File: config.mk
export PLATFORM = asap7
export DESIGN_NAME = aes_round_ctrl
export DESIGN_NICKNAME = d
export VERILOG_FILES = /design/src/rtl/aes_round_ctrl.sv
export SDC_FILE = /design/constraint.sdc
export NUM_CORES = 1
export LEC_CHECK = 0
export BUFFER_PORTS_ARGS = -buffer_cell BUFx2_ASAP7_75t_R
export CORE_MARGIN = 1.2
export CORE_UTILIZATION = 47
export CORNER = BC
export CTS_CLUSTER_SIZE = 12
export DETAILED_ROUTE_END_ITERATION = 12
export PLACE_DENSITY = 0.69
export SYNTH_ARGS = -nofsm -noshare
export SYNTH_HDL_FRONTEND = slang
export SYNTH_SLANG_ARGS = --single-unit
File: constraint.sdc
# times in ps, capacitances in fF
create_clock -name clk -period 460 [get_ports clk]
set_input_delay 69 -clock clk [delete_from_list [all_inputs] [get_ports clk]]
set_output_delay 69 -clock clk [all_outputs]
set_load 1 [all_outputs]
File: src/rtl/aes_round_ctrl.sv
// rtl/aes_round_ctrl.sv - AES-128 round sequencer: start handshake, SBOX latency wait, mux selects, key step and rcon.
// Optional abort input is enabled by defining AES_ROUND_CTRL_ABORT_EN.
module aes_round_ctrl #(
  parameter int NR       = 10,
  parameter int SBOX_LAT = 1
) (
  input  logic       clk,
  input  logic       rst,
`ifdef AES_ROUND_CTRL_ABORT_EN
  input  logic       abort,
`endif
  input  logic       in_valid,
  output logic       in_ready,
  output logic       out_valid,
  input  logic       out_ready,
  output logic       busy,
  output logic       st_load,
  output logic [1:0] st_sel,
  output logic       key_load,
  output logic       key_step,
  output logic [7:0] rcon,
  output logic [3:0] round
);

  typedef enum logic [2:0] {
    S_IDLE,
    S_INIT,
    S_SUB,
    S_MIX,
    S_DONE
  } state_t;

  localparam logic [3:0] NR_L     = 4'(NR);
  localparam logic [1:0] LAT_LAST = 2'(SBOX_LAT - 1);

  state_t     r_state;
  logic [3:0] r_round;
  logic [1:0] r_lat;
  logic [7:0] r_rc;
  logic       r_busy;
  logic       r_out_valid;
  logic       r_st_load;
  logic [1:0] r_st_sel;
  logic       r_key_load;
  logic       r_key_step;
  logic [7:0] r_rcon;

  logic       w_abort;
  logic       w_accept;
  logic       w_last_round;
  logic [7:0] w_xtime;

`ifdef AES_ROUND_CTRL_ABORT_EN
  assign w_abort = abort;
`else
  assign w_abort = 1'b0;
`endif

  // In DONE the next block may be taken in the same cycle the result is consumed.
  assign in_ready     = ~r_busy | (r_out_valid & out_ready & ~w_abort);
  assign w_accept     = in_valid & in_ready;
  assign w_last_round = (r_round == NR_L);
  assign w_xtime      = {r_rc[6:0], 1'b0} ^ (r_rc[7] ? 8'h1B : 8'h00);

  always_ff @(posedge clk) begin
    if (rst) begin
      r_state     <= S_IDLE;
      r_round     <= 4'd0;
      r_lat       <= 2'd0;
      r_rc        <= 8'h01;
      r_busy      <= 1'b0;
      r_out_valid <= 1'b0;
      r_st_load   <= 1'b0;
      r_st_sel    <= 2'd0;
      r_key_load  <= 1'b0;
      r_key_step  <= 1'b0;
      r_rcon      <= 8'h00;
    end else begin
      r_st_load  <= 1'b0;
      r_st_sel   <= 2'd0;
      r_key_load <= 1'b0;
      r_key_step <= 1'b0;
      r_rcon     <= 8'h00;
      if (w_abort && r_state != S_IDLE) begin
        r_state     <= S_IDLE;
        r_round     <= 4'd0;
        r_lat       <= 2'd0;
        r_busy      <= 1'b0;
        r_out_valid <= 1'b0;
      end else begin
        case (r_state)
          S_IDLE, S_DONE: begin
            if (w_accept) begin
              r_state     <= S_INIT;
              r_busy      <= 1'b1;
              r_out_valid <= 1'b0;
              r_round     <= 4'd0;
              r_rc        <= 8'h01;
              r_st_load   <= 1'b1;
              r_st_sel    <= 2'd0;
              r_key_load  <= 1'b1;
            end else if (r_state == S_DONE && out_ready) begin
              r_state     <= S_IDLE;
              r_busy      <= 1'b0;
              r_out_valid <= 1'b0;
              r_round     <= 4'd0;
            end
          end
          S_INIT: begin
            r_state    <= S_SUB;
            r_round    <= 4'd1;
            r_lat      <= 2'd0;
            r_key_step <= 1'b1;
            r_rcon     <= r_rc;
            r_rc       <= w_xtime;
          end
          S_SUB: begin
            if (r_lat == LAT_LAST) begin
              r_state   <= S_MIX;
              r_st_load <= 1'b1;
              r_st_sel  <= w_last_round ? 2'd2 : 2'd1;
            end else begin
              r_lat <= r_lat + 2'd1;
            end
          end
          S_MIX: begin
            if (w_last_round) begin
              r_state     <= S_DONE;
              r_out_valid <= 1'b1;
            end else begin
              // key_step leads the MIX that uses the new key by SBOX_LAT cycles.
              r_state    <= S_SUB;
              r_round    <= r_round + 4'd1;
              r_lat      <= 2'd0;
              r_key_step <= 1'b1;
              r_rcon     <= r_rc;
              r_rc       <= w_xtime;
            end
          end
          default: begin
            r_state <= S_IDLE;
            r_busy  <= 1'b0;
          end
        endcase
      end
    end
  end

  assign busy      = r_busy;
  assign out_valid = r_out_valid;
  assign st_sel    = r_st_sel;
  assign key_load  = r_key_load;
  assign round     = r_round;

`ifdef AES_ROUND_CTRL_ABORT_EN
  // Suppress state/key updates in the cycle an abort is requested.
  assign st_load  = r_st_load & ~abort;
  assign key_step = r_key_step & ~abort;
  assign rcon     = r_rcon & {8{~abort}};
`else
  assign st_load  = r_st_load;
  assign key_step = r_key_step;
  assign rcon     = r_rcon;
`endif

endmodule

==> results of run 1 <==
layer usage:
layer | track usage [%] | wire length (um) | part of all wire, % | up-vias
M7 | 0 | 0 | 0 | -
M2 | 10.6 | 123 | 40 | 701
M5 | 2.61 | 11 | 3.6 | 0
M1 | - | - | - | 545
M4 | 2.35 | 22 | 7.1 | 21
M3 | 9.83 | 150 | 49 | 58
M6 | 0 | 0 | 0 | 0
power breakdown:
group / internal, mW / switching [mW]
Clock: 0.0331 / 0.0360
Sequential: 0.109 / 0.00316
Combinational: 0.0127 / 0.0180
Total: 0.155 / 0.0572
cells by family (layout without fill, tap and decap cells):
kind of cell / count (synthesis) / count (layout)
compound gates: 30 / 30
xor+xnor: 3 / 3
buf+inv: 34 / 59
flops: 32 / 32
simple gates: 51 / 51
cell type report:
type	instances	area (um^2)
sequential	32	9.33
timing repair buffer	23	1.68
tap	46	1.34
fill	199	16.7
inverter	28	1.30
clock buffer	7	0.671
multi-input combinational	84	8.81
clock inverter	1	0.0729
worst max path at each step:
stage	cells after the start	slack [ps]	end
5_1_grt	6	246	r_rc[2]$_SDFFE_PP0P_
3_5_place_dp	6	209	r_rc[2]$_SDFFE_PP0P_
2_1_floorplan	6	276	round[3]$_SDFFE_PP0P_
4_1_cts	6	254	r_rc[2]$_SDFFE_PP0P_
6_report	6	252	r_rc[2]$_SDFFE_PP0P_
3_3_place_gp	6	212	r_rc[5]$_SDFFE_PP0P_
cells in the mapped netlist (2+ instances only):
cell       n  area share, %
NOR2x1    18            7.9
DFFHQNx1  32             47
XOR2x2     3            2.4
AND2x2     2           0.88
NOR2x2     4            2.9
BUFx2      5            1.8
AO32x1     5            2.9
INVx1     26            5.7
AO21x2     6            3.1
OA21x2     5            2.6
AND3x1    15            6.6
AO21x1     6            2.6
AND5x1     2            1.2
OR3x1      2           0.88
placed cells by master, fill, tap and decap left out:
cell,Yosys,layout
DFFHQNx1,32,32
BUFx2,5,29
INVx1,26,26
NOR2x1,18,18
AND3x1,15,15
AO21x1,6,6
AO21x2,6,6
AO32x1,5,5
OA21x2,5,5
NOR2x2,4,4
XOR2x2,3,3
INVx3,1,2
AND2x2,2,2
OR3x1,2,2
AND5x1,2,2
INVx4,1,1
OR5x2,1,1
NAND2x2,1,1
NAND2x1,1,1
AO221x1,1,1
AOI22x1,1,1
AO32x2,1,1
OR4x1,1,1
OA211x2,1,1
OAI21x1,1,1
AOI221x1,1,1
OR4x2,1,1
OR2x2,1,1
AOI21x1,1,1
OR3x4,1,1
AND4x2,1,1
OAI22x1,1,1
BUFx12,0,1
flip-flops by register name, indices dropped and copies added (netlist names):
register / count
r_state: 3
busy: 1
r_rc: 8
rcon: 8
key_step: 1
round: 4
st_load: 1
r_lat: 2
st_sel: 2
key_load: 1
out_valid: 1
critical path: cells and delay by family:
family / cells / cell delay, ps
simple gates: 3 / 82
compound gates: 1 / 19
buf+inv: 2 / 68
==> results.py, run 1 <==
metrics = {
    "power_and_ir_drop": {
        "vdd.ir_drop.worst_mv": 2.05,
        "p_leak_nw": 13.6,
        "power_density_nw_per_um2": 9150,
        "power_mw": 0.212,
    },
    "logic_synthesis": {
        "synth_fa_ha_area_share_pct": 0,
        "yosys_register_bits": 32,
        "yosys.area_share.simple_pct": 25.0,
        "syn-cell-area_um2": 19.9,
        "synth_cells": 150,
        "synth-compound-area-share_pct": 16.9,
        "ys.flop_type": "DFFHQNx1",
        "synthXorXnorAreaFrac_pct": 2.42,
        "ys_async_sr_fraction_pct": 0,
        "synth_area_per_cell_um2": 0.133,
        "ys_warn_count": 1,
        "synth-seq-area-share_pct": 46.9,
        "synth_nets": 154,
        "yosysUniqueCellTypes": 33,
        "synth_comb_area_leader": "simple AND/OR/NAND/NOR gates",
    },
    "die": {
        "core_um2": 39.9,
        "ios": 24,
        "die_x_um": 8.90,
        "start_util_pct": 49.8,
        "dieArea_um2": 79.3,
        "die_h_um": 8.90,
        "rows": 23,
    },
    "min_path": {
        "hp-start": "r_rc[1]$_SDFFE_PP0P_",
        "hold_depth": 1,
        "whs_endpoint": "rcon[1]$_SDFF_PP0_",
        "hp-class": "reg -> reg",
    },
    "finish": {
        "finalNetCount": 178,
        "stdcell_area_um2": 23.2,
        "insertedDiodeCount": 0,
        "finalNonFillerCells": 221,
        "final_util_pct": 58.1,
        "area_growth_pct": 16.6,
        "layout-drive-gt1-share_pct": 34.9,
    },
    "cts": {
        "h-tree-depth": 2,
        "clockBufferDepth": 2,
        "cts_setup_buffers": 0,
        "cts.sinks": 32,
        "numCtsBuffers": 5,
        "ctsHoldBuffers": 0,
        "root_buffer": "BUFx2",
        "cts-resized-gates": 0,
        "cts_tree": "done",
        "clk_latency_ps": 37,
        "cts.clk_slew.worst_paths_ps": 22,
    },
    "critical_path": {
        "setup.worst_path.end_class": "register",
        "reg2reg_depth": 5,
        "startpoint": "rst",
        "crit_chain": "BUFx2, INVx1, AND3x1, NAND2x2, NOR2x2, AO21x2",
        "worstSetupPathType": "in -> reg",
        "worst-endpoint-arrival_ps": 244,
        "r2r_start": "round[2]$_SDFFE_PP0P_",
        "cp_slowest_cell": "INVx1",
        "crit_required_ps": 496,
        "r2r_setup_slack_ps": 266,
        "reg2reg_to": "round[3]$_SDFFE_PP0P_",
        "critical_path.startpoint_type": "input port",
        "cp_max_fo": 13,
        "max_stage_delay_ps": 39,
    },
    "placed_design": {
        "dpl_worst_slack_ps": 209,
        "port_buffers": 23,
        "place_area_um2": 22.5,
        "gp_congestion": 0.483,
        "placed_cells": 213,
        "dp_hpwl_um": 231,
    },
    "timing": {
        "holdWs_ps": 42.7,
        "setup_tns_ps": 0,
        "worst_slack_ps": 252,
        "hold_violations": 0,
        "max_clock_freq_mhz": 4810,
        "worst_clock_skew_ps": 3.50,
        "worst_pin_slew_ps": 64.9,
        "finalCritPeriodShare_pct": 45.2,
        "slew_headroom_pct": 79.7,
        "rsz0062_at_grt": "false",
        "setup_viol": 0,
        "drv_slew": 0,
        "period_needed_ps": 208,
    },
    "route": {
        "routedWlPerCell_um": 1.39,
        "postRouteAntennaNets": 0,
        "drt_wl_total_um": 308,
        "drcViolationCount": 0,
        "firstDrtPassIters": 3,
        "vias": 1325,
        "via_per_inst": 6.00,
        "drtIter0Drc": 36,
    },
    "global_route": {
        "grt_max_degree": 14,
        "grt_pass1_wl_um": 511,
        "grt_usage_pct": 5.17,
        "grt_remaining_overflow": 0,
        "grt_pass1_vias": 1209,
    },
    "flow_run": {
        "cap_violations": 0,
    },
    "status": {
        "status": "finished clean",
    },
}
No activity file was read; power rests on OpenSTA's default activity.
==> run 2: changes to the inputs <==
ABC_AREA = 1   (was not set)
PLACE_DENSITY = 0.71   (was 0.69)
clock period = 190 ps   (was 460 ps; I/O delays follow)
==> run 2 against run 1 <==
Global-route usage grew 0.71 points. Largest cell class is now multi-input gates. Synthesized cell count grew 26%. Sequential power grew 150%. Routed wire length grew 26%. First-iteration DRC count shrank 53%. Die area grew 15%. Register-to-register slack lost 250 ps. Combinational power grew to 4.7 times the previous value. Sequential cell count is the same. Worst hold slack lost 24 ps. Setup slack lost 230 ps. Non-clock buffer count grew 5.
==> results.py, run 2 <==
metrics = {
    "timing": {
        "worst_slack_ps": 18.7,
        "period_needed_ps": 171,
        "worst_clock_skew_ps": 3.00,
        "setup_tns_ps": 0,
        "hold_violations": 0,
        "holdWs_ps": 19.0,
        "setup_viol": 0,
        "worst_pin_slew_ps": 93.1,
        "max_clock_freq_mhz": 5840,
        "rsz0062_at_grt": "false",
        "slew_headroom_pct": 70.9,
        "drv_slew": 0,
        "finalCritPeriodShare_pct": 90.2,
    },
    "min_path": {
        "hold_depth": 4,
        "hp-class": "in -> reg",
    },
    "cts": {
        "h-tree-depth": 2,
        "cts_tree": "done",
        "cts.clk_slew.worst_paths_ps": 23,
        "clk_latency_ps": 37,
        "cts-resized-gates": 0,
        "numCtsBuffers": 5,
        "cts_setup_buffers": 0,
        "ctsHoldBuffers": 0,
        "root_buffer": "BUFx2",
        "cts.sinks": 32,
        "clockBufferDepth": 2,
    },
    "critical_path": {
        "r2r_setup_slack_ps": 19,
        "startpoint": "r_state[1]$_SDFFE_PP0P_",
        "reg2reg_depth": 5,
        "setup.worst_path.end_class": "register",
        "worstSetupPathType": "reg -> reg",
        "reg2reg_to": "round[0]$_SDFFE_PP0P_",
        "cp_slowest_cell": "DFFHQNx1",
        "r2r_start": "r_state[1]$_SDFFE_PP0P_",
        "crit_end": "round[0]$_SDFFE_PP0P_",
        "worst-endpoint-arrival_ps": 197,
        "cp_max_fo": 7,
        "crit_chain": "AND2x2, INVx3, AOI211x1, OAI21x1, AOI21x1",
        "critical_path.startpoint_type": "register",
        "max_stage_delay_ps": 51,
        "crit_required_ps": 216,
    },
    "logic_synthesis": {
        "ys.flop_type": "DFFHQNx1",
        "yosysTopAreaCell": "DFFHQNx1",
        "synth-seq-area-share_pct": 39.0,
        "ys_async_sr_fraction_pct": 0,
        "synth_top_area_share_pct": 39.0,
        "yosys_register_bits": 32,
        "yosysUniqueCellTypes": 24,
        "synth_cells": 189,
        "synth_top_cells_by_count": "DFFHQNx1 (32), INVx1 (29), NAND2x1 (20)",
        "synth.most_common_cell": "DFFHQNx1",
        "syn-cell-area_um2": 23.9,
        "synth_nets": 193,
        "synth_area_per_cell_um2": 0.127,
        "ys_warn_count": 1,
        "synth_area_leaders": "DFFHQNx1 (39%), AOI21x1 (9.3%), OAI21x1 (9.3%)",
    },
    "status": {
        "status": "finished clean",
    },
    "die": {
        "core_um2": 47.7,
        "rows": 25,
        "start_util_pct": 50.1,
        "die_h_um": 9.53,
        "die_x_um": 9.53,
        "ios": 24,
        "dieArea_um2": 90.9,
    },
    "placed_design": {
        "dp_hpwl_um": 309,
        "gp_congestion": 0.494,
        "dpl_worst_slack_ps": 21.9,
        "port_buffers": 23,
    },
    "power_and_ir_drop": {
        "p_leak_nw": 17.0,
        "power.switching_mw": 0.193,
        "internal_power_mw": 0.458,
        "vdd.ir_drop.worst_mv": 5.12,
        "p_comb_share_pct": 22.1,
        "power_mw": 0.652,
        "p_sw_share_pct": 29.7,
        "power_density_nw_per_um2": 23400,
        "pwr-share-clk_pct": 35.3,
        "seqPwrFrac_pct": 42.6,
    },
    "flow_run": {
        "cap_violations": 0,
    },
    "route": {
        "m4_wirelength_um": 28,
        "wl_m2_um": 148,
        "via_per_inst": 5.78,
        "postRouteAntennaNets": 0,
        "route.m3.wl_um": 194,
        "routedWlPerCell_um": 1.45,
        "firstDrtPassIters": 3,
        "drt_wl_total_um": 388,
        "vias": 1544,
        "drcViolationCount": 0,
        "drtIter0Drc": 17,
    },
    "global_route": {
        "grt_remaining_overflow": 0,
        "grt_usage_pct": 5.88,
        "grt_max_degree": 18,
        "grt_pass1_wl_um": 682,
        "grt_pass1_vias": 1572,
    },
    "finish": {
        "final_common_cell": "DFFHQNx1",
        "area_growth_pct": 16.6,
        "final_cell_mix": "DFFHQNx1 (32), INVx1 (29), BUFx2 (28), NAND2x1 (20)",
        "layout-drive-gt1-share_pct": 29.5,
        "finalNetCount": 221,
        "insertedDiodeCount": 0,
    },
}
[run 2: worst min path at each step]
| stage | start | endpoint | slack [ps] |
|---|---|---|---|
| after floorplan | r_rc[5]$_SDFFE_PP0P_ | r_rc[5]$_SDFFE_PP0P_ | 42 |
| after global placement | r_rc[5]$_SDFFE_PP0P_ | r_rc[5]$_SDFFE_PP0P_ | 42 |
| after detailed placement | r_rc[5]$_SDFFE_PP0P_ | r_rc[5]$_SDFFE_PP0P_ | 43 |
| after CTS | rst | r_lat[0]$_SDFFE_PP0P_ | 19 |
| after global routing | rst | r_state[0]$_SDFFE_PP0P_ | 19 |
| final | rst | r_lat[0]$_SDFFE_PP0P_ | 19 |
[run 2: per-layer routing]
layer | global-route usage (%) | share of wire [%]
M2 | 12.0 | 38
M3 | 12.2 | 50
M4 | 2.19 | 7.2
M5 | 2.04 | 4.1
M6 | 0 | 0
M7 | 0 | 0
[run 2: area by class of cell]
cell class / instances / area [um^2]
clock buffers: 7 / 1.04
well taps: 50 / 1.46
flip-flops and latches: 32 / 9.33
multi-input cells: 113 / 12.0
fillers: 256 / 19.9
repair buffers: 28 / 2.17
inverters: 37 / 1.87
[run 2: kinds of logic after synthesis]
kind of cell / after synthesis / share of synthesized area, %
AO/OA/AOI/OAI: 47 / 22.5
XOR/XNOR: 3 / 2.01
buffers and inverters: 44 / 10.7
flip-flops: 32 / 39.0
AND/OR/NAND/NOR: 63 / 25.7
[run 2: critical path: cells and delay by family (launching register included)]
family                 cells  cell delay [ps]
AO/OA/AOI/OAI              3               69
buffers and inverters      1               11
AND/OR/NAND/NOR            1               27
flip-flops                 1               51
[run 2: metrics by stage]
step           cells  area, um^2  utilization (%)
2_1_floorplan    189        23.9                -
3_3_place_gp     260        26.9             56.2
3_5_place_dp     260        26.9             56.2
4_1_cts          267        27.9             58.4
5_1_grt          267        27.9             58.4
6_report         267        27.9             58.4
[run 2: power by group through the flow]
stage                     Combinational [mW]  Sequential (mW)  Clock [mW]
after global routing                   0.152            0.279       0.239
after CTS                              0.146            0.278       0.231
after detailed placement               0.145            0.288           0
after floorplan                        0.125            0.288           0
final                                  0.144            0.278       0.230
after global placement                 0.144            0.288           0
==> run 3: changes to the inputs <==
BUFFER_PORTS_ARGS = not set   (was -buffer_cell BUFx2_ASAP7_75t_R)
DONT_BUFFER_PORTS = 1   (was not set)
PLACE_DENSITY = 0.67   (was 0.71)
==> run 3 against run 2 <==
Worst hold slack got worse by 13 ps. Non-clock buffer count fell by 23. Clock power fell by 9.6%. Register-to-register slack got worse by 2 ps. Die area did not move. Total power fell by 4.7%. Critical endpoint unchanged. Via count fell by 5.0%. Design area fell by 6.6%. Setup slack got worse by 1.7 ps. Cell count fell by 8.2%. Utilization fell by 3.9 points. Sequential power barely moved. Critical path type unchanged.
==> results.py, run 3 (synthesis gave the netlist of run 2 again) <==
metrics = {
    "flow_run": {
        "cap_violations": 0,
    },
    "power_and_ir_drop": {
        "p_sw_share_pct": 32.1,
        "vdd.ir_drop.worst_mv": 3.88,
        "seqPwrFrac_pct": 44.8,
        "power_mw": 0.621,
        "p_comb_share_pct": 21.7,
        "power.switching_mw": 0.199,
        "power_density_nw_per_um2": 23800,
        "internal_power_mw": 0.422,
        "p_leak_nw": 15.4,
        "pwr-share-clk_pct": 33.5,
    },
    "route": {
        "postRouteAntennaNets": 0,
        "firstDrtPassIters": 2,
        "drt_wl_total_um": 376,
        "drtIter0Drc": 18,
        "via_per_inst": 5.99,
        "vias": 1467,
        "drcViolationCount": 0,
        "routedWlPerCell_um": 1.53,
    },
    "finish": {
        "final_cell_mix": "DFFHQNx1 (32), INVx1 (29), NAND2x1 (20), OAI21x1 (19), AOI21x1 (19)",
        "final_common_cell": "DFFHQNx1",
        "layout-drive-gt1-share_pct": 21.5,
        "stdcell_area_um2": 26.0,
        "finalNetCount": 198,
        "fillers": 270,
        "insertedDiodeCount": 0,
        "area_growth_pct": 8.84,
    },
    "critical_path": {
        "startpoint": "r_state[1]$_SDFFE_PP0P_",
        "reg2reg_to": "round[0]$_SDFFE_PP0P_",
        "cp_max_fo": 7,
        "crit_end": "round[0]$_SDFFE_PP0P_",
        "reg2reg_depth": 5,
        "crit_required_ps": 215,
        "worstSetupPathType": "reg -> reg",
        "worst-endpoint-arrival_ps": 198,
        "setup.worst_path.end_class": "register",
        "critical_path.startpoint_type": "register",
        "r2r_setup_slack_ps": 17,
        "r2r_start": "r_state[1]$_SDFFE_PP0P_",
    },
    "cts": {
        "numCtsBuffers": 5,
        "cts.sinks": 32,
        "cts-resized-gates": 0,
        "root_buffer": "BUFx2",
        "cts_tree": "done",
        "clk_latency_ps": 38,
        "cts.clk_slew.worst_paths_ps": 24,
        "cts_setup_buffers": 0,
        "h-tree-depth": 2,
        "clockBufferDepth": 2,
    },
    "timing": {
        "worst_clock_skew_ps": 3.20,
        "worst_pin_slew_ps": 93.0,
        "max_clock_freq_mhz": 5780,
        "hold_violations": 0,
        "period_needed_ps": 173,
        "setup_tns_ps": 0,
        "slew_headroom_pct": 70.9,
        "worst_slack_ps": 17.0,
        "setup_viol": 0,
        "rsz0062_at_grt": "false",
        "finalCritPeriodShare_pct": 91.0,
        "drv_slew": 0,
    },
    "global_route": {
        "grt_pass1_wl_um": 645,
        "grt_pass1_vias": 1440,
        "grt_remaining_overflow": 0,
        "grt_max_degree": 18,
        "grt_usage_pct": 5.64,
    },
    "placed_design": {
        "dpl_worst_slack_ps": 21.1,
        "gp_congestion": 0.536,
        "dp_hpwl_um": 297,
        "place_area_um2": 25.0,
        "port_buffers": 0,
    },
    "die": {
        "ios": 24,
        "die_h_um": 9.53,
        "die_x_um": 9.53,
        "core_um2": 47.7,
        "dieArea_um2": 90.9,
        "start_util_pct": 50.1,
        "rows": 25,
    },
    "status": {
        "status": "finished clean",
    },
    "min_path": {
        "hp-class": "in -> reg",
    },
}
run 3: worst min path at each step:
stage / startpoint / endpoint / slack, ps / cells after the start
final: in_valid / key_load$_SDFF_PP0_ / 6 / 3
after global routing: in_valid / r_state[0]$_SDFFE_PP0P_ / 6 / 2
after CTS: in_valid / key_load$_SDFF_PP0_ / 5 / 3
after detailed placement: rst / r_rc[4]$_SDFFE_PP0P_ / 25 / 1
after global placement: rst / r_rc[6]$_SDFFE_PP0P_ / 25 / 1
after floorplan: r_rc[5]$_SDFFE_PP0P_ / r_rc[5]$_SDFFE_PP0P_ / 42 / 3
run 3: cell type report:
cell class | count | area, um^2 | area share [%]
clock buffer | 7 | 0.831 | 3.19
tap | 50 | 1.46 | 5.60
sequential | 32 | 9.33 | 35.8
timing repair buffer | 5 | 0.423 | 1.62
multi-input combinational | 113 | 12.0 | 46.2
inverter | 37 | 1.87 | 7.17
clock inverter | 1 | 0.102 | 0.392
run 3: power by group through the flow:
| stage | clock network (mW) | logic (mW) | registers, mW |
|---|---|---|---|
| floorplan | 0 | 0.125 | 0.288 |
| global placement | 0 | 0.130 | 0.288 |
| detailed placement | 0 | 0.131 | 0.289 |
| CTS | 0.209 | 0.135 | 0.278 |
| global route | 0.218 | 0.141 | 0.279 |
| finish | 0.208 | 0.135 | 0.278 |
run 3: timing repair:
action,CTS,global route
endpoints found under the hold margin,17,0
hold buffers,1,0
setup endpoints to repair,0,0
run 3: worst max-delay path, cell delays in order (launching register included):
cell and delay [ps]:
DFFHQNx1 52, AND2x2 28, INVx3 11, AOI211x1 42
OAI21x1 15, AOI21x1 10
run 3: stage by stage:
stage | instances | utilization [%] | hold slack (ps)
floorplan | 189 | - | 41.7
global placement | 236 | 52.4 | 25.3
detailed placement | 236 | 52.4 | 25.2
CTS | 245 | 54.5 | 5.34
global route | 245 | 54.5 | 5.65
finish | 245 | 54.5 | 6.07
run 3: per-layer routing:
metal	part of all wire (%)	global-route usage, %	vias up	wire [um]
M7	0	0	-	0
M2	40	12.0	785	152
M1	-	-	602	-
M6	0	0	0	0
M5	4.0	2.09	0	15
M3	46	10.9	61	174
M4	8.8	2.47	19	33
